--- config.mk ---
export PLATFORM = asap7
export DESIGN_NAME = fb_mem_arbiter
export DESIGN_NICKNAME = d
export VERILOG_FILES = /design/src/rtl/fb_mem_pkg.sv /design/src/rtl/fb_arb_select.sv /design/src/rtl/fb_mem_arbiter.sv
export SDC_FILE = /design/constraint.sdc
export NUM_CORES = 1
export LEC_CHECK = 0
export ABC_AREA = 1
export ABC_CLOCK_PERIOD_IN_PS = 650
export BUFFER_PORTS_ARGS = -buffer_cell BUFx2_ASAP7_75t_R
export CAP_MARGIN = 15
export CORE_MARGIN = 3
export CORE_UTILIZATION = 30
export CORNER = TC
export DETAILED_ROUTE_END_ITERATION = 8
export GPL_TIMING_DRIVEN = 0
export SLEW_MARGIN = 5
export SYNTH_ARGS = -nofsm -noshare
export SYNTH_HDL_FRONTEND = slang
export SYNTH_HIERARCHICAL = 1
export SYNTH_MINIMUM_KEEP_SIZE = 0
export SYNTH_SLANG_ARGS = --single-unit
--- constraint.sdc ---
# times in ps, capacitances in fF
create_clock -name clock -period 650 [get_ports clock]
set_input_delay 97.5 -clock clock [delete_from_list [all_inputs] [get_ports clock]]
set_output_delay 97.5 -clock clock [all_outputs]
set_load 1 [all_outputs]
--- src/rtl/fb_mem_pkg.sv ---
// rtl/fb_mem_pkg.sv - shared types and constants for the framebuffer memory arbiter
package fb_mem_pkg;

  typedef enum logic [1:0] {
    IDLE  = 2'd0,
    ISSUE = 2'd1,
    WAIT  = 2'd2,
    DONE  = 2'd3
  } state_e;

  localparam int REQ_VGA  = 0;
  localparam int REQ_HOST = 1;
  localparam int REQ_ALG  = 2;
  localparam int NUM_REQ  = 3;

  // 320x240 visible pixels; anything at or above is outside the framebuffer
  localparam int FB_PIXELS = 76800;

  localparam int DEF_ADDR_W      = 17;
  localparam int DEF_DATA_W      = 8;
  localparam int DEF_MEM_LATENCY = 3;
  localparam int DEF_VGA_MAX     = 4;

endpackage

--- src/rtl/fb_arb_select.sv ---
// rtl/fb_arb_select.sv - combinational winner pick: VGA first unless starved
// others are waiting, then host/algorithm round robin.
module fb_arb_select
  import fb_mem_pkg::*;
(
  input  logic [NUM_REQ-1:0] req_i,
  input  logic               ptr_i,
  input  logic               vga_limit_i,
  output logic [NUM_REQ-1:0] winner_o
);

  // ptr_i high means the algorithm engine has the next host/algorithm turn
  always_comb begin
    winner_o = '0;
    if (req_i[REQ_VGA] && !vga_limit_i) begin
      winner_o[REQ_VGA] = 1'b1;
    end else if (req_i[REQ_HOST] && (!req_i[REQ_ALG] || !ptr_i)) begin
      winner_o[REQ_HOST] = 1'b1;
    end else if (req_i[REQ_ALG]) begin
      winner_o[REQ_ALG] = 1'b1;
    end
  end

endmodule

--- src/rtl/fb_mem_arbiter.sv ---
// rtl/fb_mem_arbiter.sv - three-requester framebuffer RAM arbiter with one
// outstanding access, fixed read latency and out-of-range address suppression.
module fb_mem_arbiter
  import fb_mem_pkg::*;
#(
  parameter int ADDR_W      = DEF_ADDR_W,
  parameter int DATA_W      = DEF_DATA_W,
  parameter int MEM_LATENCY = DEF_MEM_LATENCY,
  parameter int VGA_MAX     = DEF_VGA_MAX
) (
  input  logic                  clock,
  input  logic                  reset_n,
  input  logic [NUM_REQ-1:0]    req,
  input  logic [NUM_REQ-1:0]    we,
  input  logic [3*ADDR_W-1:0]   addr,
  input  logic [3*DATA_W-1:0]   wdata,
  output logic [NUM_REQ-1:0]    gnt,
  output logic [NUM_REQ-1:0]    done,
  output logic [DATA_W-1:0]     rdata,
  output logic [ADDR_W-1:0]     mem_addr,
  output logic                  mem_wren,
  output logic [DATA_W-1:0]     mem_wdata,
  input  logic [DATA_W-1:0]     mem_rdata,
  output logic                  busy
);

  localparam int          VCNT_W   = $clog2(VGA_MAX + 1);
  localparam logic [2:0]  LAT_LAST = 3'(MEM_LATENCY - 1);

  state_e                 state_q, state_d;
  logic [NUM_REQ-1:0]     win_q;
  logic                   we_q, oob_q, ptr_q;
  logic [VCNT_W-1:0]      vcnt_q;
  logic [2:0]             wcnt_q;
  logic [ADDR_W-1:0]      addr_q;
  logic [DATA_W-1:0]      wdata_q, rdata_q;

  logic [NUM_REQ-1:0]     winner;
  logic                   vga_limit, others_pending, grant_now, last_wait;
  logic [ADDR_W-1:0]      sel_addr;
  logic [DATA_W-1:0]      sel_wdata;
  logic                   sel_we;

  assign others_pending = req[REQ_HOST] || req[REQ_ALG];
  assign vga_limit      = (vcnt_q == VCNT_W'(VGA_MAX)) && others_pending;
  assign grant_now      = (state_q == IDLE) && (|req);
  assign last_wait      = (state_q == WAIT) && (wcnt_q == LAT_LAST);

  fb_arb_select u_select (
    .req_i       (req),
    .ptr_i       (ptr_q),
    .vga_limit_i (vga_limit),
    .winner_o    (winner)
  );

  always_comb begin
    sel_addr  = '0;
    sel_wdata = '0;
    for (int i = 0; i < NUM_REQ; i++) begin
      if (winner[i]) begin
        sel_addr  = addr[i*ADDR_W +: ADDR_W];
        sel_wdata = wdata[i*DATA_W +: DATA_W];
      end
    end
  end

  // VGA is read-only, so its we bit never reaches the latch
  assign sel_we = |(winner & we & 3'b110);

  always_comb begin
    state_d = state_q;
    unique case (state_q)
      IDLE:    if (|req) state_d = ISSUE;
      ISSUE:   state_d = WAIT;
      WAIT:    if (wcnt_q == LAT_LAST) state_d = DONE;
      DONE:    state_d = IDLE;
      default: state_d = IDLE;
    endcase
  end

  always_ff @(posedge clock) begin
    if (!reset_n) begin
      state_q <= IDLE;
      win_q   <= '0;
      we_q    <= 1'b0;
      oob_q   <= 1'b0;
      ptr_q   <= 1'b0;
      vcnt_q  <= '0;
      wcnt_q  <= '0;
      addr_q  <= '0;
      wdata_q <= '0;
      rdata_q <= '0;
    end else begin
      state_q <= state_d;
      if (grant_now) begin
        win_q   <= winner;
        we_q    <= sel_we;
        oob_q   <= (32'(sel_addr) >= 32'(FB_PIXELS));
        addr_q  <= sel_addr;
        wdata_q <= sel_wdata;
        if (!winner[REQ_VGA]) ptr_q <= winner[REQ_HOST];
      end
      if (!others_pending) begin
        vcnt_q <= '0;
      end else if (grant_now) begin
        vcnt_q <= winner[REQ_VGA] ? vcnt_q + VCNT_W'(1) : '0;
      end
      if (state_q == ISSUE) begin
        wcnt_q <= '0;
      end else if (state_q == WAIT) begin
        wcnt_q <= wcnt_q + 3'd1;
      end
      if (last_wait && !we_q) rdata_q <= oob_q ? '0 : mem_rdata;
    end
  end

  assign gnt       = (state_q == ISSUE) ? win_q : '0;
  assign done      = (state_q == DONE) ? win_q : '0;
  assign mem_wren  = (state_q == ISSUE) && we_q && !oob_q;
  assign mem_addr  = addr_q;
  assign mem_wdata = wdata_q;
  assign rdata     = rdata_q;
  assign busy      = (state_q != IDLE);

endmodule
==> metrics.yaml, run 1 <==
setup_path:
  max_stage_delay_ps: 51
  cp-end-kind: "flop"
  required_ps: 698
  critical_path_class: "input port to flop"
  crit_path_start_kind: "input port"
  arrival_ps: 401
  path_cells: "BUFx2, NOR2x1, INVx1, AND4x1, NOR2x2, NOR2x2, BUFx2, BUFx2, NAND2x1, AOI21x1, OA21x2"
  worstPathMaxFanout: 10
  cp_num_buf_inv: 4
  worst_path_max_delay_cell: "BUFx2"
  crit_top_cell: "BUFx2"
  critPathTopFamily: "buffers and inverters"
global_route:
  first_global_vias: 3561
  gr-usage-m2: 0.101
  m3_usage: 0.0755
  grt_use_m4: 0.0386
  grt_busiest_layer: "M2"
  grt_max_degree: 17
  grt.total_usage: 0.0506
  grt-ovfl-total: 0
  grt_pass1_wl_um: 2000
sta:
  hold_viol: 0
  tightest_slew_ps: 74.5
  fmax_mhz: 2830
  grt_setup_unrepaired: "false"
  fin_skew_ps: 5.22
  fin_crit_sh: 0.544
  setup_viol: 0
  totalNegativeSetupSlack_ps: 0
  final_max_slew_viol_count: 0
  min_period_ps: 353
  slew_headroom: 0.767
  setup_slack_ps: 297
finish:
  final-seq-area_um2: 13.7
  finalNetCount: 593
  diodes: 0
  drive_gt1_frac: 0.441
  area_growth_syn_to_layout_pct: 31.9
  fill_cells: 723
  fin_area_um2: 55.2
  multi_input_comb_area_um2: 23.3
floorplanning:
  fp-row-count: 42
  die_h_um: 17.8
  core_area_um2: 133
  die_area_um2: 317
  fp.dieW_um: 17.8
  io_pins: 132
  start_util: 0.314
placement:
  post-dp-hpwl_um: 1140
  port_buffers: 129
  post-place-ws_ps: 231
  placed_area_um2: 53.7
  gp_congestion: 0.537
yosys:
  synth_top_area_share: 0.327
  yosys.cell_types.count: 25
  synthesis.area_um2: 41.9
  synth_warnings: 33
  synth_cells: 366
  yosysTopAreaCell: "DFFHQNx1"
  yosysMostFrequentCell: "NAND2x1"
  syn-num-nets: 457
  synth_common_cells: "NAND2x1, INVx1, DFFHQNx1, OA21x2, AO21x1"
  yosysSeqAreaShare: 0.327
  synthArstFlopShare: 0
  ys.flop_type: "DFFHQNx1"
  synth_seq_cells: 47
  ys_top_cells_by_area: "DFFHQNx1, NAND2x1, OA21x2, AOI21x1, AO21x1"
  postSynthAreaPerCell_um2: 0.114
clocking:
  cts.clk_slew.worst_paths_ps: 32
  htreeDepth: 2
  hold_buffers: 0
  clock_path_buffers: 2
  cts_root_buffer: "BUFx4"
  numCtsBuffers: 5
  clk_latency_ps: 60
  cts_setup_buffers: 0
  cts_tree: "built"
  cts.sinks: 47
  cts_resized: 0
route:
  wl_um: 1350
  postRouteAntennaNets: 0
  first_iter_violations: 23
  routedWlPerCell_um: 2.30
  firstDrtPassIters: 4
  vias: 3446
  avgViaCountPerCell: 5.87
  drc_errors: 0
power_and_ir_drop:
  max-vdd-ir-drop_mv: 1.29
  leakage_nw: 48.7
  p_per_area_nw_per_um2: 4980
flow_run:
  maxCapViolations: 0
status:
  status: "complete, no violations"
min_path:
  hold_path.class: "flop to flop"
-- metrics by stage --
step	total power, W	hold slack, ps	utilization	std cells
2_1_floorplan	0.000174	64.2	-	366
3_3_place_gp	0.000202	65.8	0.403	579
3_5_place_dp	0.000202	65.9	0.403	579
4_1_cts	0.000278	65.3	0.414	587
5_1_grt	0.000285	64.2	0.414	587
6_report	0.000275	64.9	0.414	587
-- layer usage --
metal / up-vias / wire, µm / share of wire
M1: 1449 / - / -
M3: 204 / 469 / 0.35
M6: 0 / 0 / 0
M2: 1725 / 514 / 0.38
M4: 68 / 201 / 0.15
M7: - / 0 / 0
M5: 0 / 163 / 0.12
-- worst paths after layout --
kind,start,to,slack (ps),depth (start not counted)
worst min register to register,rdata[4]$_SDFFE_PN0P_,rdata[4]$_SDFFE_PN0P_,65,2
worst max-delay path,req[2],mem_wdata[3]$_SDFFE_PN0P_,297,11
worst min-delay path,rdata[4]$_SDFFE_PN0P_,rdata[4]$_SDFFE_PN0P_,65,2
worst max register to register,vcnt_q[2]$_SDFFE_PN0P_,mem_wdata[3]$_SDFFE_PN0P_,318,9
-- kinds of logic (layout without fill, tap and decap cells) --
family | count (synthesis) | in the layout | share of synthesized area
buf+inv | 81 | 218 | 0.116
simple gates | 107 | 107 | 0.234
compound gates | 130 | 130 | 0.320
xor+xnor | 1 | 1 | 0.00383
flops | 47 | 47 | 0.327
-- cell type report --
cell class                 instances  area share
buffer                            23      0.0399
clock buffer                       7      0.0251
clock inverter                     1     0.00211
inverter                          58      0.0478
multi-input combinational        238       0.423
sequential                        47       0.248
tap                               84      0.0443
timing repair buffer             129       0.170
-- layout by cell type (no fill, tap or decap), drive strengths merged --
cell type / netlist / layout
AND4: 2 / 2
AOI21: 35 / 35
AND3: 19 / 19
XNOR2: 1 / 1
AND2: 3 / 3
INV: 58 / 59
OA211: 3 / 3
AO21: 40 / 40
OA21: 47 / 47
BUF: 23 / 159
NOR2: 22 / 22
NAND2: 57 / 57
OR2: 1 / 1
DFFHQN: 47 / 47
OAI21: 4 / 4
NAND3: 3 / 3
AOI221: 1 / 1
-- report_power, final --
group | switching, W | internal [W]
clock network | 0.0000322 | 0.0000456
logic | 0.0000457 | 0.0000465
registers | 0.00000456 | 0.000100
-- worst reg2reg max path, delay by kind of cell, from the launching register on --
family / cells / stage delay [ps]
DFF: 1 / 59
buffers and inverters: 3 / 113
and+or+nand+nor: 4 / 112
AOI/OAI and AO/OA: 2 / 39
-- registers in the layout (all words and copies together) (netlist names) --
register   flops
oob_q          1
wcnt_q         3
rdata          8
mem_wdata      8
state_q        2
win_q          3
vcnt_q         3
ptr_q          1
we_q           1
mem_addr      17
No activity file was read; power rests on OpenSTA's default activity.
==> inputs of run 2 (changes only) <==
--- a/config.mk
+++ b/config.mk
@@ -5,8 +5,8 @@
 export SDC_FILE = /design/constraint.sdc
 export NUM_CORES = 1
 export LEC_CHECK = 0
-export ABC_AREA = 1
-export ABC_CLOCK_PERIOD_IN_PS = 650
+export ABC_AREA = 0
+export ABC_CLOCK_PERIOD_IN_PS = 320
 export BUFFER_PORTS_ARGS = -buffer_cell BUFx2_ASAP7_75t_R
 export CAP_MARGIN = 15
 export CORE_MARGIN = 3
==> constraint.sdc (replaced) <==
# times in ps, capacitances in fF
create_clock -name clock -period 320 [get_ports clock]
set_input_delay 48 -clock clock [delete_from_list [all_inputs] [get_ports clock]]
set_output_delay 48 -clock clock [all_outputs]
set_load 1 [all_outputs]
==> run 2 against run 1 <==
Net effect: the run now ends with negative setup slack unresolved; global-route usage is 0.21 points higher; setup slack got worse by 300 ps; die area down 3.2%; sequential power grew 100%; highest routed layer unchanged.
==> metrics.yaml, run 2 <==
sta:
  fmax_mhz: 3110
  tightest_slew_ps: 46.2
  setup_slack_ps: -1.89
  min_period_ps: 322
  slew_headroom: 0.856
  final_max_slew_viol_count: 0
  grt_setup_unrepaired: "true"
  fin_crit_sh: 1.01
  hold_viol: 0
  whs_ps: 18.9
  fin_skew_ps: 4.63
  setup_viol: 1
finish:
  finalCoreUtilization: 0.422
  fill_cells: 695
  multi_input_comb_area_um2: 21.5
  largest_reg_flops: 17
  finalNetCount: 560
  final_cell_mix: "BUFx2, DFFHQNx1, INVx1"
  final_common_cell: "BUFx2"
  final-seq-area_um2: 13.7
  area_growth_syn_to_layout_pct: 34.7
  final_cells: 552
  fin_area_um2: 53.8
  drive_gt1_frac: 0.602
  diodes: 0
floorplanning:
  core_area_um2: 127
  die_area_um2: 307
  fp-row-count: 41
  start_util: 0.313
  die_h_um: 17.5
  fp.dieW_um: 17.5
  io_pins: 132
route:
  first_iter_violations: 80
  drc_errors: 0
  wl_um: 1370
  vias: 3587
  postRouteAntennaNets: 0
  avgViaCountPerCell: 6.50
  firstDrtPassIters: 4
  routedWlPerCell_um: 2.49
setup_path:
  worstPathMaxFanout: 5
  cp-end-kind: "flop"
  required_ps: 369
  arrival_ps: 371
  crit_path_start_kind: "flop"
  critical_path_class: "flop to flop"
global_route:
  grt-ovfl-total: 0
  grt.total_usage: 0.0528
  grt_max_degree: 17
  grt_pass1_wl_um: 1980
  first_global_vias: 3467
clocking:
  clk_latency_ps: 61
  hold_buffers: 0
  cts.clk_slew.worst_paths_ps: 32
  cts_root_buffer: "BUFx4"
  numCtsBuffers: 5
  clock_path_buffers: 2
  cts_tree: "built"
  htreeDepth: 2
  cts.sinks: 47
yosys:
  ys.flop_type: "DFFHQNx1"
  ys_top_cells_by_area: "DFFHQNx1, OA211x2, OA21x2, AO221x1, AND2x2"
  synth_common_cells: "DFFHQNx1, INVx1, OA211x2, OA21x2, AND2x2"
  syn-num-nets: 417
  synthArstFlopShare: 0
  postSynthAreaPerCell_um2: 0.122
  synthesis.area_um2: 39.9
  yosysMostFrequentCell: "DFFHQNx1"
  yosys.cell_types.count: 34
  synth_seq_cells: 47
  yosysSeqAreaShare: 0.343
  synth_warnings: 33
  synth_cells: 326
  synth_top_area_share: 0.343
  yosysTopAreaCell: "DFFHQNx1"
placement:
  port_buffers: 129
  post-dp-hpwl_um: 1120
  dp_cells: 537
  post-place-ws_ps: -26.0
  gp_congestion: 0.547
  placed_area_um2: 51.7
power_and_ir_drop:
  pwr-share-seq: 0.401
  sw_frac_of_total: 0.301
  clockPowerShare: 0.242
  p_int_w: 0.000372
  p_switching_w: 0.000160
  max-vdd-ir-drop_mv: 3.08
  leakage_nw: 50.4
  p_per_area_nw_per_um2: 9890
  p_comb_frac: 0.358
flow_run:
  maxCapViolations: 0
min_path:
  hold_path.class: "input port to flop"
status:
  status: "complete, but fails checks"
  violations: "negative setup slack"
-- run 2: cell types whose count changed after synthesis, sizes merged, moves of 7 or more --
cell / previous run / this run
NAND2: 57 / 6
AND2: 3 / 30
AO221: 0 / 20
OA211: 3 / 31
OA21: 47 / 31
OR2: 1 / 8
AOI21: 35 / 0
AO21: 40 / 21
INV: 58 / 48
-- run 2: cells by family (layout without fill, tap and decap cells) --
| group | Yosys count | in the layout | synth area share |
|---|---|---|---|
| buffers and inverters | 75 | 219 | 0.118 |
| DFF | 47 | 47 | 0.343 |
| AOI/OAI and AO/OA | 112 | 112 | 0.324 |
| xor gates and xnor gates | 1 | 1 | 0.00402 |
| and+or+nand+nor | 91 | 91 | 0.210 |
-- run 2: metal layers --
layer | track usage | vias to the layer above | routed length, µm
M1 | - | 1420 | -
M2 | 0.101 | 1852 | 492
M3 | 0.0864 | 233 | 525
M4 | 0.0355 | 82 | 192
M5 | 0.0414 | 0 | 163
M6 | 0 | 0 | 0
M7 | 0 | - | 0
-- run 2: area by class of cell --
class                           count  area share
Sequential cell                    47       0.255
Clock inverter                      2     0.00732
Clock buffer                        6      0.0176
Multi-Input combinational cell    204       0.400
Buffer                             27      0.0488
Tap cell                           82      0.0445
Timing Repair Buffer              136       0.187
Inverter                           48      0.0399
-- run 2: through the flow --
stage	TNS, ps	power [W]
6_report	-1.89	0.000532
4_1_cts	-2.37	0.000536
5_1_grt	-92.4	0.000551
3_3_place_gp	-323	0.000409
2_1_floorplan	0	0.000355
3_5_place_dp	-374	0.000410
-- run 2: worst paths after layout --
kind | start | end | slack (ps) | cells past startpoint
setup / recovery | vcnt_q[2]$_SDFFE_PN0P_ | oob_q$_SDFFE_PN0P_ | -2 | 10
hold / removal | mem_rdata[5] | rdata[5]$_SDFFE_PN0P_ | 19 | 3
setup reg to reg | vcnt_q[2]$_SDFFE_PN0P_ | oob_q$_SDFFE_PN0P_ | -2 | 10
hold reg to reg | ptr_q$_SDFFE_PN0P_ | ptr_q$_SDFFE_PN0P_ | 66 | 2
-- run 2: power by group through the flow --
stage	sequential (W)	combinational [W]	clock (W)
finish	0.000213	0.000190	0.000128
global route	0.000214	0.000201	0.000136
CTS	0.000213	0.000191	0.000132
detailed placement	0.000221	0.000188	0
global placement	0.000221	0.000188	0
floorplan	0.000220	0.000135	0
-- run 2: worst max-delay path: stages (launching register included) --
cell and delay, ps:
DFFHQNx1 59, INVx1 17, AND4x1 38, INVx1 14
AOI221x1 28, BUFx3 30, AO21x1 19, AO21x1 21
AND4x1 33, AO211x2 28, AO32x1 23
-- run 2: what timing repair did --
item	4_1_cts	5_1_grt
cloned	1	0
setup buffers	4	2
gates resized for setup	1	2
pin swaps	3	3
endpoints found under the setup margin	15	18
==> inputs of run 3 (changes only) <==
--- a/config.mk
+++ b/config.mk
@@ -14,6 +14,7 @@
 export CORNER = TC
 export DETAILED_ROUTE_END_ITERATION = 8
 export GPL_TIMING_DRIVEN = 0
+export SETUP_SLACK_MARGIN = 15.0
 export SLEW_MARGIN = 5
 export SYNTH_ARGS = -nofsm -noshare
 export SYNTH_HDL_FRONTEND = slang
==> run 3 against run 2 <==
Net effect: the run still ends with negative setup slack unresolved; die area is the same; cell area increased by 0.16%; clock skew is 0.81 ps lower; first-iteration DRC count rose by 24%; setup slack got worse by 2.4 ps; via count fell by 0.36%; routed wire length shrank 2.1%; global-route usage down 0.13 points; fmax decreased by 0.75%; critical endpoint is now mem_wdata[4]$_SDFFE_PN0P_; largest cell class unchanged.
==> metrics.yaml, run 3 (synthesis gave the netlist of run 2 again) <==
status:
  status: "complete, but fails checks"
  violations: "negative setup slack"
clocking:
  cts_root_buffer: "BUFx4"
  cts.clk_slew.worst_paths_ps: 32
  htreeDepth: 2
  cts.sinks: 47
  clk_latency_ps: 59
  cts_tree: "built"
  numCtsBuffers: 5
  clock_path_buffers: 2
sta:
  hold_viol: 0
  slew_headroom: 0.854
  totalNegativeSetupSlack_ps: -22.1
  fmax_mhz: 3080
  fin_crit_sh: 1.01
  min_period_ps: 324
  setup_slack_ps: -4.31
  grt_setup_unrepaired: "true"
  fin_skew_ps: 3.81
  final_max_slew_viol_count: 0
  tightest_slew_ps: 46.7
  setup_viol: 10
min_path:
  min_to: "rdata[1]$_SDFFE_PN0P_"
  min_from: "mem_rdata[1]"
  worstHoldPathCells: 3
  hold_path.class: "input port to flop"
flow_run:
  maxCapViolations: 0
setup_path:
  arrival_ps: 381
  ff2ff_path_depth: 11
  worstPathMaxFanout: 8
  critical_path_class: "flop to flop"
  r2r_end: "mem_wdata[4]$_SDFFE_PN0P_"
  required_ps: 377
  r2r_setup_slack_ps: -4
  cp-end-kind: "flop"
  crit_path_start_kind: "flop"
  rr_startpoint: "vcnt_q[2]$_SDFFE_PN0P_"
global_route:
  first_global_vias: 3362
  grt-ovfl-total: 0
  grt_max_degree: 17
  grt.total_usage: 0.0514
  grt_pass1_wl_um: 1940
route:
  avgViaCountPerCell: 6.46
  postRouteAntennaNets: 0
  drc_errors: 0
  routedWlPerCell_um: 2.43
  vias: 3574
  wl_um: 1340
  firstDrtPassIters: 4
  first_iter_violations: 99
power_and_ir_drop:
  p_total_w: 0.000532
  max-vdd-ir-drop_mv: 2.53
  leakage_nw: 50.9
  p_per_area_nw_per_um2: 9880
floorplanning:
  core_area_um2: 127
  io_pins: 132
  start_util: 0.313
  fp.dieW_um: 17.5
  fp-row-count: 41
  die_area_um2: 307
  die_h_um: 17.5
finish:
  fill_cells: 664
  diodes: 0
  finalNetCount: 561
  finalCoreUtilization: 0.423
  fin_area_um2: 53.9
  final_common_cell: "BUFx2"
  drive_gt1_frac: 0.603
  area_growth_syn_to_layout_pct: 35.0
  largest_reg_flops: 17
  final_cells: 553
  final-seq-area_um2: 13.7
  multi_input_comb_area_um2: 21.5
  final_cell_mix: "BUFx2, DFFHQNx1, INVx1"
placement:
  port_buffers: 129
  dp_cells: 537
  gp_congestion: 0.541
  post-dp-hpwl_um: 1120
  placed_area_um2: 51.7
run 3: layout make-up:
type | count | share of cell area
sequential | 47 | 0.254
multi-input combinational | 204 | 0.399
buffer | 27 | 0.0506
timing repair buffer | 137 | 0.190
inverter | 48 | 0.0401
clock inverter | 2 | 0.00379
tap | 82 | 0.0444
clock buffer | 6 | 0.0176
run 3: worst max path at each step:
stage / cells past startpoint / start / slack, ps / endpoint
final: 11 / vcnt_q[2]$_SDFFE_PN0P_ / -4 / mem_wdata[4]$_SDFFE_PN0P_
after global routing: 11 / vcnt_q[2]$_SDFFE_PN0P_ / -14 / mem_wdata[4]$_SDFFE_PN0P_
after CTS: 11 / vcnt_q[2]$_SDFFE_PN0P_ / 0.3 / mem_wdata[2]$_SDFFE_PN0P_
after detailed placement: 11 / req[2] / -28 / oob_q$_SDFFE_PN0P_
after global placement: 10 / req[2] / -25 / mem_addr[6]$_SDFFE_PN0P_
after floorplan: 10 / vcnt_q[2]$_SDFFE_PN0P_ / 9 / oob_q$_SDFFE_PN0P_
run 3: metal layers:
layer / GRT usage / routed length (µm) / up-vias
M7: 0 / 0 / -
M6: 0 / 0 / 0
M5: 0.0490 / 196 / 0
M4: 0.0287 / 164 / 88
M3: 0.0785 / 496 / 218
M2: 0.103 / 486 / 1846
M1: - / - / 1422
run 3: report_power, final:
group	internal [W]	switching (W)	leakage, nW	total, W
registers	0.000204	0.00000898	10.5	0.000213
logic	0.000106	0.0000855	38.9	0.000191
clock network	0.0000635	0.0000644	1.57	0.000128
run 3: through the flow:
step,hold slack [ps],setup WS [ps]
after floorplan,64.1,8.65
after global placement,66.3,-24.8
after global routing,17.4,-13.8
final,19.8,-4.31
after detailed placement,66.6,-27.9
after CTS,19.7,0.275
run 3: what timing repair did:
action / 4_1_cts / 5_1_grt
cloned: 2 / 0
gates resized for setup: 10 / 2
pin swaps: 18 / 20
hold buffers: 0 / 0
setup buffers: 7 / 0
endpoints found under the setup margin: 21 / 25
run 3: worst max-delay path, stage by stage (launching register included):
cell and delay [ps]:
DFFHQNx1 59, INVx1 17, AND4x1 38, INVx1 15, AOI221x1 26, BUFx3 25
INVx2 8, AND2x4 21, BUFx6f 21, AO221x1 29, OA211x2 35, OA21x2 24
